--- config.mk ---
export PLATFORM = ihp-sg13g2
export DESIGN_NAME = map_access_arbiter
export DESIGN_NICKNAME = d
export VERILOG_FILES = /design/src/rtl/map_access_arbiter.sv
export SDC_FILE = /design/constraint.sdc
export NUM_CORES = 1
export LEC_CHECK = 0
export ABC_CLOCK_PERIOD_IN_PS = 2000
export BUFFER_PORTS_ARGS = -buffer_cell sg13g2_buf_2
export CORE_MARGIN = 24
export CORE_UTILIZATION = 51
export CTS_BUF_LIST = sg13g2_buf_8
export DETAILED_ROUTE_END_ITERATION = 12
export PLACE_DENSITY = 0.89
export SYNTH_ARGS = -nofsm -noshare
export SYNTH_HDL_FRONTEND = slang
export SYNTH_SLANG_ARGS = --single-unit
--- constraint.sdc ---
create_clock -name CLOCK_50 -period 2 [get_ports CLOCK_50]
set_input_delay 0.4 -clock CLOCK_50 [delete_from_list [all_inputs] [get_ports CLOCK_50]]
set_output_delay 0.4 -clock CLOCK_50 [all_outputs]
set_load 0.05 [all_outputs]
--- src/rtl/map_access_arbiter.sv ---
// map_access_arbiter: shares the single-port map RAM between the pacman
// collision path (read-modify-write clears), the ghost movement path
// (read-only cell lookups) and the VGA row renderer (full-row reads).
// Also tracks the remaining-dot count used for level completion.
module map_access_arbiter #(
    parameter int COLS      = 40,
    parameter int ROWS      = 32,
    parameter int DOT_TOTAL = 300
) (
    input  logic                CLOCK_50,
    input  logic                reset,
    // pacman lookup / clear
    input  logic                pac_req,
    input  logic [5:0]          pac_x,
    input  logic [4:0]          pac_y,
    output logic                pac_done,
    output logic [3:0]          pac_cell,
    // ghost lookup
    input  logic                gh_req,
    input  logic [5:0]          gh_x,
    input  logic [4:0]          gh_y,
    output logic                gh_done,
    output logic [3:0]          gh_cell,
    // renderer row read
    input  logic                vga_req,
    input  logic [4:0]          vga_row,
    output logic                vga_done,
    output logic [COLS*4-1:0]   vga_word,
    // map RAM port
    output logic [4:0]          ram_addr,
    output logic [COLS*4-1:0]   ram_wdata,
    output logic                ram_wren,
    input  logic [COLS*4-1:0]   ram_q,
    // consumption / level status
    output logic                dot_eaten,
    output logic                pill_eaten,
    output logic [9:0]          dots_left,
    output logic                level_clear
);

    localparam int W  = COLS * 4;
    localparam int AW = $clog2(W);

    typedef enum logic [1:0] {
        S_IDLE,
        S_RD,
        S_CHK,
        S_WR
    } state_t;

    typedef enum logic [1:0] {
        ID_PAC,
        ID_GH,
        ID_VGA
    } req_id_t;

    state_t          r_state;
    req_id_t         r_id;
    logic [5:0]      r_col;
    logic            r_oob;
    logic            r_pac_done;
    logic            r_gh_done;
    logic            r_vga_done;
    logic [3:0]      r_pac_cell;
    logic [3:0]      r_gh_cell;
    logic [W-1:0]    r_vga_word;
    logic [4:0]      r_ram_addr;
    logic [W-1:0]    r_ram_wdata;
    logic            r_ram_wren;
    logic            r_dot_eaten;
    logic            r_pill_eaten;
    logic [9:0]      r_dots_left;
    logic            r_rr_gh;        // round-robin pointer: 0 = pacman next, 1 = ghost next
    logic [1:0]      r_vga_streak;   // consecutive VGA grants, saturating at 2

    logic            w_gnt_vga;
    logic            w_gnt_pac;
    logic            w_gnt_gh;
    logic            w_vga_block;
    logic            w_pac_oob;
    logic            w_gh_oob;
    logic [AW-1:0]   w_msb;
    logic [3:0]      w_raw_cell;
    logic [3:0]      w_cell;
    logic [W-1:0]    w_clear_word;
    logic            w_clear_hit;

    assign w_pac_oob = (32'(pac_x) >= 32'(COLS)) || (32'(pac_y) >= 32'(ROWS));
    assign w_gh_oob  = (32'(gh_x)  >= 32'(COLS)) || (32'(gh_y)  >= 32'(ROWS));

    // After two back-to-back VGA grants, a pending pacman/ghost request goes first.
    assign w_vga_block = (r_vga_streak == 2'd2) && (pac_req || gh_req);

    // Grant selection: VGA priority with anti-starvation, else pacman/ghost round-robin.
    always_comb begin
        w_gnt_vga = 1'b0;
        w_gnt_pac = 1'b0;
        w_gnt_gh  = 1'b0;
        if (vga_req && !w_vga_block) begin
            w_gnt_vga = 1'b1;
        end else if (pac_req && gh_req) begin
            if (r_rr_gh) w_gnt_gh  = 1'b1;
            else         w_gnt_pac = 1'b1;
        end else if (pac_req) begin
            w_gnt_pac = 1'b1;
        end else if (gh_req) begin
            w_gnt_gh = 1'b1;
        end
    end

    // Column c lives at bits [W-1-4c -: 4]; out-of-range lookups never index the word.
    assign w_msb      = r_oob ? AW'(W - 1) : AW'(W - 1) - AW'({r_col, 2'b00});
    assign w_raw_cell = ram_q[w_msb -: 4];
    assign w_cell     = r_oob ? 4'h1 : w_raw_cell;
    assign w_clear_hit = (r_id == ID_PAC) && !r_oob &&
                         ((w_raw_cell == 4'h2) || (w_raw_cell == 4'h3));

    // Write-back word: the row just read with the target cell emptied.
    always_comb begin
        w_clear_word = ram_q;
        w_clear_word[w_msb -: 4] = 4'h0;
    end

    // Arbitration FSM: grant, read, check/report, optional clear write.
    always_ff @(posedge CLOCK_50) begin
        if (reset) begin
            r_state      <= S_IDLE;
            r_id         <= ID_PAC;
            r_col        <= '0;
            r_oob        <= 1'b0;
            r_pac_done   <= 1'b0;
            r_gh_done    <= 1'b0;
            r_vga_done   <= 1'b0;
            r_pac_cell   <= '0;
            r_gh_cell    <= '0;
            r_vga_word   <= '0;
            r_ram_addr   <= '0;
            r_ram_wdata  <= '0;
            r_ram_wren   <= 1'b0;
            r_dot_eaten  <= 1'b0;
            r_pill_eaten <= 1'b0;
            r_dots_left  <= 10'(DOT_TOTAL);
            r_rr_gh      <= 1'b0;
            r_vga_streak <= '0;
        end else begin
            r_pac_done   <= 1'b0;
            r_gh_done    <= 1'b0;
            r_vga_done   <= 1'b0;
            r_ram_wren   <= 1'b0;
            r_dot_eaten  <= 1'b0;
            r_pill_eaten <= 1'b0;
            unique case (r_state)
                S_IDLE: begin
                    if (w_gnt_vga) begin
                        r_id       <= ID_VGA;
                        r_ram_addr <= vga_row;
                        r_col      <= '0;
                        r_oob      <= 1'b0;
                        if (r_vga_streak != 2'd2)
                            r_vga_streak <= r_vga_streak + 2'd1;
                        r_state    <= S_RD;
                    end else if (w_gnt_pac) begin
                        r_id         <= ID_PAC;
                        r_ram_addr   <= pac_y;
                        r_col        <= pac_x;
                        r_oob        <= w_pac_oob;
                        r_rr_gh      <= 1'b1;
                        r_vga_streak <= '0;
                        r_state      <= S_RD;
                    end else if (w_gnt_gh) begin
                        r_id         <= ID_GH;
                        r_ram_addr   <= gh_y;
                        r_col        <= gh_x;
                        r_oob        <= w_gh_oob;
                        r_rr_gh      <= 1'b0;
                        r_vga_streak <= '0;
                        r_state      <= S_RD;
                    end
                end
                S_RD: begin
                    // Done pulses are registered here so they land in CHK,
                    // the cycle in which ram_q carries the requested row.
                    r_pac_done <= (r_id == ID_PAC);
                    r_gh_done  <= (r_id == ID_GH);
                    r_vga_done <= (r_id == ID_VGA);
                    r_state    <= S_CHK;
                end
                S_CHK: begin
                    unique case (r_id)
                        ID_PAC:  r_pac_cell <= w_cell;
                        ID_GH:   r_gh_cell  <= w_cell;
                        default: r_vga_word <= ram_q;
                    endcase
                    if (w_clear_hit) begin
                        r_ram_wdata  <= w_clear_word;
                        r_ram_wren   <= 1'b1;
                        r_dot_eaten  <= (w_raw_cell == 4'h2);
                        r_pill_eaten <= (w_raw_cell == 4'h3);
                        r_state      <= S_WR;
                    end else begin
                        r_state <= S_IDLE;
                    end
                end
                S_WR: begin
                    if (r_dot_eaten && (r_dots_left != '0))
                        r_dots_left <= r_dots_left - 10'd1;
                    r_state <= S_IDLE;
                end
                default: r_state <= S_IDLE;
            endcase
        end
    end

    assign pac_done = r_pac_done;
    assign gh_done  = r_gh_done;
    assign vga_done = r_vga_done;

    // Data is shown straight from ram_q during the done cycle and held afterwards.
    assign pac_cell = r_pac_done ? w_cell : r_pac_cell;
    assign gh_cell  = r_gh_done  ? w_cell : r_gh_cell;
    assign vga_word = r_vga_done ? ram_q  : r_vga_word;

    // Reset during WR must suppress the write that is already on the bus.
    assign ram_addr   = r_ram_addr;
    assign ram_wdata  = r_ram_wdata;
    assign ram_wren   = r_ram_wren   & ~reset;
    assign dot_eaten  = r_dot_eaten  & ~reset;
    assign pill_eaten = r_pill_eaten & ~reset;

    assign dots_left   = r_dots_left;
    assign level_clear = (r_dots_left == '0);

endmodule

======== Yosys cells after proc, flatten, opt, wreduce, memory -nomap -nowiden ========
Cells that the tools add are included.
storage, ports and cells
  register bits after elaboration ......... 363
  input bits .............................. 192
  output and inout bits ................... 350
  logic and storage cells ................. 114
operators by class
  add/subtract/negate cells ............... 4
  magnitude comparators ................... 2
  eq/ne operators ......................... 11
  shifts and indexed selects .............. 3
  multiplexer cells ....................... 39
  bitwise logic cells ..................... 9
  reductions and logical operators ........ 28
operators by type and width
  kind                       number
  $shift 4x10->163 const A   1
  $shiftx 163x9->4           1
  $shiftx 4x10->163 const A  1
  $bwmux 160                 1
  $mux 160                   1
  $mux 2                     10
  $mux 6                     3
  $mux 1                     16
  $mux 5                     3
  $ge 6x6->1 const B         2
  $mux 4                     3
  $reduce_and 2->1           6
  $logic_not 10->1           1
  $neg 8->10                 1
  $reduce_bool 10->1         1
  $sub 10x1->10 const B      1
  $eq 2x2->1 const B         4
  $eq 4x2->1 const B         2
  $mux 8                     1
  $pmux 2 s4                 1
  $sub 8x8->8 const A        1
  $logic_and 1x1->1          6
  $not 1->1                  6
  $reduce_and 3->1           2
  13 further kinds           21

======== Depth between registers and ports, before layout ========
Gate-level depths: netlist (run 1).
  depth after elaboration ................. 9
  depth in mapped cells ................... 15
  mapped depth without buffers ............ 8

======== Worst setup path before layout (run 1) ========
OpenSTA, ideal clock, no wires.
  kind .................................... flip-flop to output port
  start point ............................. reg r_col[1]
  end point ............................... out gh_cell[0]
  data arrival time ....................... 1.687 ns
  data required time ...................... 1.600 ns
  path slack .............................. -0.087 ns
  stages on the path, launching flop included .. 15
  buffers on the path ..................... 6
  cell sequence ........................... dfrbpq_1 buf_8 buf_8 buf_8 buf_8 buf_4 mux2_1 a221oi_1 nor2_1 a21oi_1 nor3_1 nor4_2 and2_1 buf_1 a21oi_1
on the way
  word-level cells in the longest chain between the ends .. 5
RTL lines
  element                   RTL line  source
  start: declaration        59        logic [5:0] r_col;
  start signal: assignment  165       r_col <= pac_x;
  start signal: assignment  173       r_col <= gh_x;
  $sub 8x8->8               112       assign w_msb = r_oob ? AW'(W - 1) : AW'(W - 1) - AW'({r_col, 2'b00});
  $mux 8                    112
  $shiftx 163x9->4          113       assign w_raw_cell = ram_q[w_msb -: 4];
  $mux 4                    114       assign w_cell = r_oob ? 4'h1 : w_raw_cell;
  $mux 4                    220       assign gh_cell = r_gh_done ? w_cell : r_gh_cell;
  end: declaration          23        output logic [3:0] gh_cell,
No other way between the ends.

======== Worst setup path in the final report (run 1) ========
  start point ............................. reg r_col[1]
  end point ............................... out gh_cell[2]
Same word-level chain as after synthesis.

==> results by group, run 1 <==
Setup path
  – Crit path largest cell delay: 230 ps
  – Crit Path Max Fanout: 7
  – Arr. time, crit path: 1980 ps
  – Flop2flop setup slack: -360 ps
  – CP Cell Sequence: buf_8 -> buf_8 -> buf_2 -> mux2_1 -> a221oi_1 -> nor3_2 -> a21o_1 -> nor4_2 -> nor2_2 -> mux2_1 -> buf_8
  – Worst path most repeated cell: buf_8
  – Crit Path Class: register to output pin
  – Worst EP required: 1600 ps
  – CP Launch Type: register
  – CP endpoint kind: output pin
  – Slowest CP cell: nor4_2

Yosys
  – Commonest cells in the synthesized netlist: dfrbpq_1 (363), mux2_1 (360), nand2_1 (356)
  – Synth top area share: 47.5%
  – Most common cell in the netlist: dfrbpq_1
  – Mapped cell area: 0.0374 mm2
  – Seq/Total Area, Yosys: 47.5%
  – Post-synthesis xor/xnor area fraction: 0.155%
  – Warnings from Yosys: 1
  – Mapped Cells: 2113
  – Multiplexer share of the synthesized area: 18.3%
  – Post-synthesis compound-gate area fraction: 8.50%
  – Simple-gate share of the synthesized area: 18.8%
  – Syn avg cell area: 17.7 um2
  – Seq cells post-synth: 363
  – Post-synth top area cell: dfrbpq_1
  – Distinct cells, synth: 36
  – Largest family of logic cells by synthesized area: simple AND/OR/NAND/NOR gates
  – Synth Flop Type: dfrbpq_1
  – Dominant cells by area after synthesis: dfrbpq_1 (48%), mux2_1 (17%), nand2_1 (6.9%)

Global route
  – GRT overflow: 0
  – Total GRT Usage: 14.2%
  – Largest net degree at the start of global routing: 9
  – Number of global-route vias before repair: 19700
  – First-pass GRT wire length: 163000 um
  – Metal2 Usage GRT: 35.1%
  – Routing usage on Metal3: 21.9%
  – Global route hottest layer: Metal2
  – Initial antenna violation count: 0
  – GR Layer Usage Metal4: 1.15%

Final layout
  – Finished Layout Cells: 3282
  – Multi-input gate area: 0.0172 mm2
  – Nets@finish: 3472
  – Layout area overhead: 28.3%
  – Fraction of layout cells with a size suffix above 1: 21.8%
  – Ant diodes: 0
  – FF+latch area: 0.0178 mm2
  – Filler instances: 3316

Drt
  – Residual DRC: 0
  – Via count: 19700
  – WL final: 115000 um
  – DRT iter0 DRCs: 1481
  – Post-DR wirelength/cell: 35.0 um
  – Vias per cell: 6.01
  – First-pass detailed-route iteration total: 7
  – Antenna-violating nets left: 0

Clock tree
  – Post-CTS Hold Fix Bufs: 0
  – TritonCTS buffer count: 55
  – Clock root buffer: buf_8
  – Clk sinks: 363
  – Worst skew pair latency: 310 ps
  – Worst-path clk slew: 40 ps
  – Max H-tree Level: 3
  – CTS Buffer Depth: 3
  – TritonCTS clock tree: done

Timing
  – Min Tclk post-route: 2380 ps
  – Unrepaired setup endpoints after global routing: true
  – Worst setup margin: -376 ps
  – Slew Limit Headroom: 77.7%
  – Worst-margin pin slew: 559 ps
  – Part of the cycle the worst path needs: 119%
  – Peak Freq: 421 MHz
  – Max Slew Vio Count: 0
  – Skew final: 10.6 ps
  – Final hold vios: 0
  – Max-fanout violation count: 0
  – Final setup fails: 171

Floorplan
  – Die X: 319 um
  – Io pins: 542
  – Num tapcells: 0
  – DIE AREA: 0.102 mm2
  – Core area: 0.0716 mm2
  – Starting Density: 52.2%
  – # rows: 70
  – Die height: 319 um

Flow run
  – Max Cap Violations: 0

Placed design
  – Port Buf Inserts: 541
  – Dpl cells: 3206
  – HPWL Detailed: 96000 um
  – Post-place setup slack: -354 ps
  – Routability cong.: 0.631

Pwr
  – Leakage: 1.81 uW
  – Max VDD drop: 7.77 mV
  – Pwr dens: 335 mW/mm2

Status
  – Failing checks: negative setup slack
  – Status: finished, violations left

Hold path
  – Min-delay worst type: input port to register
worst max-delay path, delay by kind of cell (launching register included):
family	cells	cell delay (ps)
buf+inv	4	380
mux	2	330
simple gates	3	380
flops	1	200
compound gates	2	350
logic make-up (layout without fill, tap and decap cells):
family | count (synthesis) | count (layout)
AND/OR/NAND/NOR | 841 | 841
multiplexers | 368 | 368
flip-flops | 363 | 363
AO/OA/AOI/OAI | 325 | 325
buffers and inverters | 211 | 1018
XOR/XNOR | 4 | 4
other | 1 | 363
area by class of cell:
type,instances,area share (%)
Tie cell,363,5.49
Clock buffer,58,2.85
Sequential cell,363,37.1
Clock inverter,1,0.0151
Timing Repair Buffer,940,18.5
Inverter,19,0.219
Multi-Input combinational cell,1538,35.8
cells in the final DEF (no fill, tap or decap), drive strengths merged:
cell type,synthesis,routed
nand3b,3,3
nand2,356,356
and3,3,3
or4,5,5
and4,1,1
nor2,43,43
nand4,4,4
a221oi,30,30
nor3,17,17
or3,2,2
tiehi,1,363
a21o,8,8
inv,19,20
mux4,8,8
xnor2,3,3
or2,19,19
dfrbpq,363,363
nand3,20,20
nor2b,181,181
nor4,9,9
buf,192,998
a21oi,237,237
o21ai,29,29
and2,168,168
mux2,360,360
xor2,1,1
a22oi,21,21
nand2b,10,10
per-stage QoR:
step	area (um2)	setup TNS [ps]	hold slack, ps	power, uW	utilization [%]
after floorplan	40000	-173	277	11200	-
after global placement	46100	-45360	284	12000	64.4
after detailed placement	46100	-47020	289	12000	64.4
after CTS	47900	-49320	251	16000	66.8
after global routing	48000	-64070	252	16500	67.0
final	48000	-48790	290	16100	67.0
report_power, final:
group / internal, uW / total (uW) / switching [uW]
Combinational: 770 / 2020 / 1250
Sequential: 9970 / 10000 / 57.5
Clock: 2140 / 4010 / 1870
Total: 12900 / 16100 / 3180
timing repair:
item,4_1_cts,5_1_grt
setup buffers,12,6
pin swaps,18,16
resized for setup,48,17
setup endpoints to repair,171,173
sequential cells by signal, indices dropped and copies added (netlist names):
signal / count
r_vga_word: 160
r_ram_wren: 1
ram_wdata: 160
dots_left: 10
ram_addr: 5
r_pac_cell: 4
r_state: 2
r_id: 2
r_vga_streak: 2
pac_done: 1
r_rr_gh: 1
r_gh_cell: 4
vga_done: 1
gh_done: 1
r_col: 6
r_dot_eaten: 1
r_oob: 1
r_pill_eaten: 1
final timing paths:
| kind | cells past startpoint | start | end |
|---|---|---|---|
| worst min-delay path | 3 | ram_q[150] | r_vga_word[150] |
| worst min register to register | 2 | r_vga_word[156] | r_vga_word[156] |
| worst max-delay path | 11 | r_col[1] | gh_cell[2] |
| worst max register to register | 15 | r_col[1] | ram_wdata[21] |
layer usage:
metal   share of wire, %  vias to the layer above  routed length (um)
Metal1                 -                     9424                   -
Metal2                50                     9396               57100
Metal3                43                      888               49700
Metal4               6.7                       18                7670
Metal5              0.20                        -                 228
No activity file was read; power rests on OpenSTA's default activity.
==> run 2, diff against run 1 <==
Settings changed: CORE_UTILIZATION 51 to 50, CTS_BUF_LIST sg13g2_buf_8 to not set, MAX_ROUTING_LAYER set to Metal4, PLACE_DENSITY 0.89 to 0.88.
==> run 2 against run 1 <==
Against the previous run:
- the run still ends with negative setup slack unresolved
- critical path depth is 1 higher
- die area up 1.7%
- wire length up 6.7%
- register-to-register slack worse by 20 ps
- highest routed layer is now Metal4
- cell area grew 5.7%
- critical path type unchanged
- cell count rose by 1.8%
- sequential share of layout area shrank 2.0 points
==> results by group, run 2 (synthesized netlist as in run 1, its figures left out) <==
Status
  – Status: finished, violations left
  – Failing checks: negative setup slack

Setup path
  – Worst path depth: 12
  – Flop2flop setup slack: -380 ps
  – CP endpoint kind: output pin
  – R2r worst-path depth: 16
  – Crit Path Max Fanout: 8
  – Slowest CP cell: dfrbpq_2
  – CP Cell Sequence: buf_16 -> nor2_2 -> or2_2 -> buf_8 -> a221oi_1 -> nand3b_1 -> a21oi_2 -> nor4_2 -> buf_2 -> and2_2 -> a21oi_2 -> buf_8
  – Crit Path Class: register to output pin
  – Worst setup path startpoint: r_col[1]
  – Worst EP required: 1600 ps
  – Crit path buffers/inverters: 4
  – Critical Path End: gh_cell[0]
  – R2r startpoint: r_col[1]
  – Reg2reg end: ram_wdata[89]
  – CP top delay family: simple AND/OR/NAND/NOR gates
  – CP Launch Type: register
  – Crit path largest cell delay: 220 ps
  – Arr. time, crit path: 2050 ps

Clock tree
  – Worst skew pair latency: 350 ps
  – CTS Buffer Depth: 3
  – Clk sinks: 363
  – TritonCTS buffer count: 55
  – Post-CTS Hold Fix Bufs: 0
  – Clock root buffer: buf_8
  – Worst-path clk slew: 30 ps
  – TritonCTS clock tree: done
  – Max H-tree Level: 3

Timing
  – Peak Freq: 408 MHz
  – Skew final: 16.0 ps
  – Unrepaired setup endpoints after global routing: true
  – Worst-margin pin slew: 577 ps
  – Max Slew Vio Count: 0
  – Final hold vios: 0
  – Worst setup margin: -453 ps
  – Max-fanout violation count: 0
  – Final setup fails: 170
  – Slew Limit Headroom: 77.0%
  – Part of the cycle the worst path needs: 123%
  – Min Tclk post-route: 2450 ps

Drt
  – Vias per cell: 6.19
  – First-pass detailed-route iteration total: 7
  – Antenna-violating nets left: 0
  – Via count: 20700
  – Residual DRC: 0
  – WL final: 122000 um
  – DRT iter0 DRCs: 1856
  – Post-DR wirelength/cell: 36.6 um

Pwr
  – Clock share of power: 33.2%
  – Comb pwr share: 11.8%
  – NetSw: 3560 uW
  – Max VDD drop: 12.2 mV
  – Flop pwr share: 54.9%
  – Power Internal: 14700 uW
  – Switching Fraction: 19.5%
  – Leakage: 1.85 uW
  – Pwr dens: 360 mW/mm2

Floorplan
  – Starting Density: 51.0%
  – Die X: 322 um
  – Die height: 322 um
  – Io pins: 542
  – Core area: 0.0733 mm2
  – Num tapcells: 0
  – # rows: 71
  – DIE AREA: 0.103 mm2

Final layout
  – Fraction of layout cells with a size suffix above 1: 22.4%
  – Final instance area: 0.0507 mm2
  – Layout area overhead: 35.7%
  – Ant diodes: 0
  – Most frequent cells in the layout: buf_2 (576), tiehi (363), mux2_1 (360), dfrbpq_1 (360), nand2_1 (356)
  – Nets@finish: 3531
  – Commonest non-fill, non-tap cell in the layout: buf_2
  – Filler instances: 3134

Global route
  – Largest net degree at the start of global routing: 9
  – Number of global-route vias before repair: 19900
  – Initial antenna violation count: 0
  – GRT overflow: 0
  – Total GRT Usage: 19.9%
  – First-pass GRT wire length: 167000 um

Placed design
  – HPWL Detailed: 96600 um
  – Placed inst area: 0.0465 mm2
  – Port Buf Inserts: 541
  – Post-place setup slack: -305 ps
  – Routability cong.: 0.784

Hold path
  – Min-delay worst type: input port to register
  – Hold_sp: ram_q[21]

Flow run
  – Max Cap Violations: 0
-- run 2: changes by cell type in the layout (fill, tap and decap cells not counted), sizes merged --
| cell | previous run | this run |
|---|---|---|
| buf | 998 | 1057 |
| inv | 20 | 19 |
-- run 2: how the worst min path moves through the flow --
stage,cells after the start,endpoint
6_report,3,r_vga_word[21]
4_1_cts,3,r_vga_word[141]
2_1_floorplan,2,r_vga_word[0]
5_1_grt,3,r_vga_word[116]
3_5_place_dp,2,r_vga_word[39]
3_3_place_gp,2,r_vga_word[61]
-- run 2: per-layer routing --
metal | vias to the layer above | routed length (um) | global-route usage (%) | share of wire (%)
Metal2 | 9862 | 60000 | 35.4 | 49
Metal3 | 1253 | 51900 | 22.0 | 42
Metal1 | 9554 | - | - | -
Metal5 | - | 0 | - | 0
Metal4 | 0 | 10500 | 1.75 | 8.6
-- run 2: what timing repair did --
item | 4_1_cts | 5_1_grt
pin swaps | 20 | 20
resized for setup | 38 | 106
endpoints found under the setup margin | 172 | 195
setup buffers | 28 | 30
-- run 2: power by group through the flow --
stage | Clock (uW) | Combinational (uW) | Sequential (uW)
finish | 6070 | 2170 | 10000
CTS | 6040 | 2000 | 10000
detailed placement | 0 | 1940 | 10100
global route | 6310 | 2300 | 10000
global placement | 0 | 1900 | 10100
floorplan | 0 | 1060 | 10200
-- run 2: area by class of cell --
| type | count | area (um2) | share of cell area [%] |
|---|---|---|---|
| clock buffer | 58 | 2430 | 4.80 |
| timing repair buffer | 999 | 10600 | 20.9 |
| sequential | 363 | 17800 | 35.1 |
| tie | 363 | 2630 | 5.19 |
| inverter | 19 | 105 | 0.207 |
| multi-input combinational | 1538 | 17200 | 33.9 |
-- run 2: worst reg2reg max path: cells and delay by family, from the launching register on --
kind | cells | stage delay [ps]
AO/OA/AOI/OAI | 2 | 330
flip-flops | 1 | 220
buffers and inverters | 9 | 820
multiplexers | 2 | 330
AND/OR/NAND/NOR | 3 | 540
-- run 2: metrics by stage --
stage | setup TNS, ps | util [%] | power, uW | hold slack, ps | instances
finish | -53830 | 69.2 | 18300 | 266 | 3340
global route | -73990 | 69.2 | 18700 | 224 | 3340
CTS | -47520 | 67.3 | 18100 | 227 | 3324
detailed placement | -41690 | 63.4 | 12100 | 289 | 3240
global placement | -29440 | 63.4 | 12000 | 283 | 3240
floorplan | -173 | - | 11200 | 277 | 2475
==> run 3, diff against run 2 <==
Settings changed: CORE_MARGIN 24 to 22, TNS_END_PERCENT set to 5.
==> run 3 against run 2 <==
Against the previous run:
- the run still ends with negative setup slack unresolved
- clock-buffer cell count unchanged
- cell area decreased by 2.5%
- hold slack improved by 0.56 ps
- combinational power decreased by 4%
- cell count decreased by 0.87%
- register-to-register slack improved by 70 ps
- critical path depth decreased by 1
- global-route usage increased by 0.28 points
- critical endpoint is now gh_cell[1]
==> results by group, run 3 (synthesized netlist as in run 1, its figures left out) <==
Floorplan
  – Starting Density: 50.3%
  – DIE AREA: 0.101 mm2
  – Die height: 318 um
  – Io pins: 542
  – # rows: 72
  – Die X: 318 um
  – Core area: 0.0743 mm2
  – Num tapcells: 0

Drt
  – Vias per cell: 6.07
  – DRT iter0 DRCs: 1536
  – Residual DRC: 0
  – Via count: 20100
  – Wire length on Metal4: 8940 um
  – First-pass detailed-route iteration total: 7
  – Metal3 wire len: 50100 um
  – Antenna-violating nets left: 0
  – Post-DR wirelength/cell: 35.2 um
  – WL final: 117000 um
  – Metal2 wire length: 57600 um

Clock tree
  – Worst-path clk slew: 30 ps
  – CTS Buffer Depth: 3
  – Clock root buffer: buf_8
  – Max H-tree Level: 3
  – Post-CTS Hold Fix Bufs: 0
  – Worst skew pair latency: 350 ps
  – Clk sinks: 363
  – TritonCTS buffer count: 55
  – TritonCTS clock tree: done

Placed design
  – Port Buf Inserts: 541
  – Placed inst area: 0.0464 mm2
  – HPWL Detailed: 96100 um
  – Routability cong.: 0.790

Setup path
  – Crit path largest cell delay: 260 ps
  – CP endpoint kind: output pin
  – CP Cell Sequence: buf_8 -> buf_8 -> mux2_1 -> a221oi_1 -> nor2b_2 -> nor4_2 -> or4_1 -> buf_8 -> and2_2 -> mux2_1 -> buf_8
  – CP Launch Type: register
  – Crit path buffers/inverters: 4
  – Slowest CP cell: or4_1
  – Worst path most repeated cell: buf_8
  – Crit Path Class: register to output pin
  – Arr. time, crit path: 2030 ps
  – Crit Path Max Fanout: 7
  – CP top delay family: simple AND/OR/NAND/NOR gates
  – Worst EP required: 1600 ps

Hold path
  – Min-delay worst type: input port to register

Timing
  – Max Slew Vio Count: 0
  – Final setup fails: 173
  – Unrepaired setup endpoints after global routing: true
  – Worst-margin pin slew: 535 ps
  – Min Tclk post-route: 2430 ps
  – Peak Freq: 411 MHz
  – Worst setup margin: -432 ps
  – Max-fanout violation count: 0
  – Final hold vios: 0
  – Slew Limit Headroom: 78.7%
  – Part of the cycle the worst path needs: 122%
  – Skew final: 12.3 ps

Global route
  – Total GRT Usage: 20.2%
  – Largest net degree at the start of global routing: 9
  – Number of global-route vias before repair: 19900
  – Initial antenna violation count: 0
  – GRT overflow: 0
  – First-pass GRT wire length: 167000 um

Pwr
  – Leakage: 1.94 uW
  – Power after layout: 18200 uW
  – Max VDD drop: 11.2 mV
  – Pwr dens: 368 mW/mm2

Final layout
  – Fraction of layout cells with a size suffix above 1: 22.4%
  – Multi-input gate area: 0.0172 mm2
  – Commonest non-fill, non-tap cell in the layout: buf_2
  – Nets@finish: 3502
  – Most frequent cells in the layout: buf_2 (582), tiehi (363), dfrbpq_1 (360)
  – Ant diodes: 0
  – Layout area overhead: 32.3%
  – Final instance area: 0.0495 mm2
  – FF+latch area: 0.0178 mm2
  – Filler instances: 3390

Flow run
  – Max Cap Violations: 0

Status
  – Failing checks: negative setup slack
  – Status: finished, violations left
==> run 3: changes by cell type in the layout (fill, tap and decap cells not counted), sizes merged <==
cell  change
buf      -29
==> run 3: stage by stage <==
step	cells	worst slack, ps	utilization [%]	TNS, ps	hold slack, ps
floorplan	2475	-86.6	-	-173	277
global placement	3239	-316	62.3	-44470	283
detailed placement	3241	-519	62.4	-50710	289
CTS	3311	-447	66.5	-38090	222
global route	3311	-562	66.6	-56010	220
finish	3311	-432	66.6	-39930	266
==> run 3: cell type report <==
type,instances,share of cell area (%)
Timing Repair Buffer,970,18.8
Clock buffer,58,4.92
Multi-Input combinational cell,1538,34.8
Sequential cell,363,35.9
Tie cell,363,5.32
Inverter,19,0.213
==> run 3: worst paths after layout <==
kind	start	endpoint	slack, ps	cells after the start
worst min register to register	r_vga_word[103]	r_vga_word[103]	300	2
worst max register to register	r_col[1]	ram_wdata[61]	-310	17
worst max-delay path	r_col[1]	gh_cell[1]	-430	11
worst min-delay path	ram_q[116]	r_vga_word[116]	270	3
==> run 3: repair_timing <==
| action | CTS | global route |
|---|---|---|
| gates resized for setup | 79 | 11 |
| pin swaps | 25 | 17 |
| setup buffers | 12 | 1 |
| endpoints found under the setup margin | 171 | 173 |
==> run 3: report_power, final <==
group | switching, uW | total (uW) | internal [uW]
Clock | 2190 | 6060 | 3870
Sequential | 60.3 | 10000 | 9990
Combinational | 1270 | 2090 | 816
==> run 3: worst register-to-register path, stage by stage, from the launching register on <==
cell and delay [ps]:
dfrbpq_2 190, buf_8 100, buf_16 80, buf_16 70, mux2_1 150, a221oi_1 140
or2_1 110, a221oi_1 70, buf_2 110, nor4_2 250, buf_1 120, buf_2 70
and4_2 220, buf_16 120, buf_2 90, buf_8 70, buf_8 80, mux2_1 160
==> run 3: layer usage <==
metal / track usage, % / share of wire (%)
Metal5: - / 0
Metal4: 1.24 / 7.7
Metal3: 22.2 / 43
Metal2: 36.5 / 49
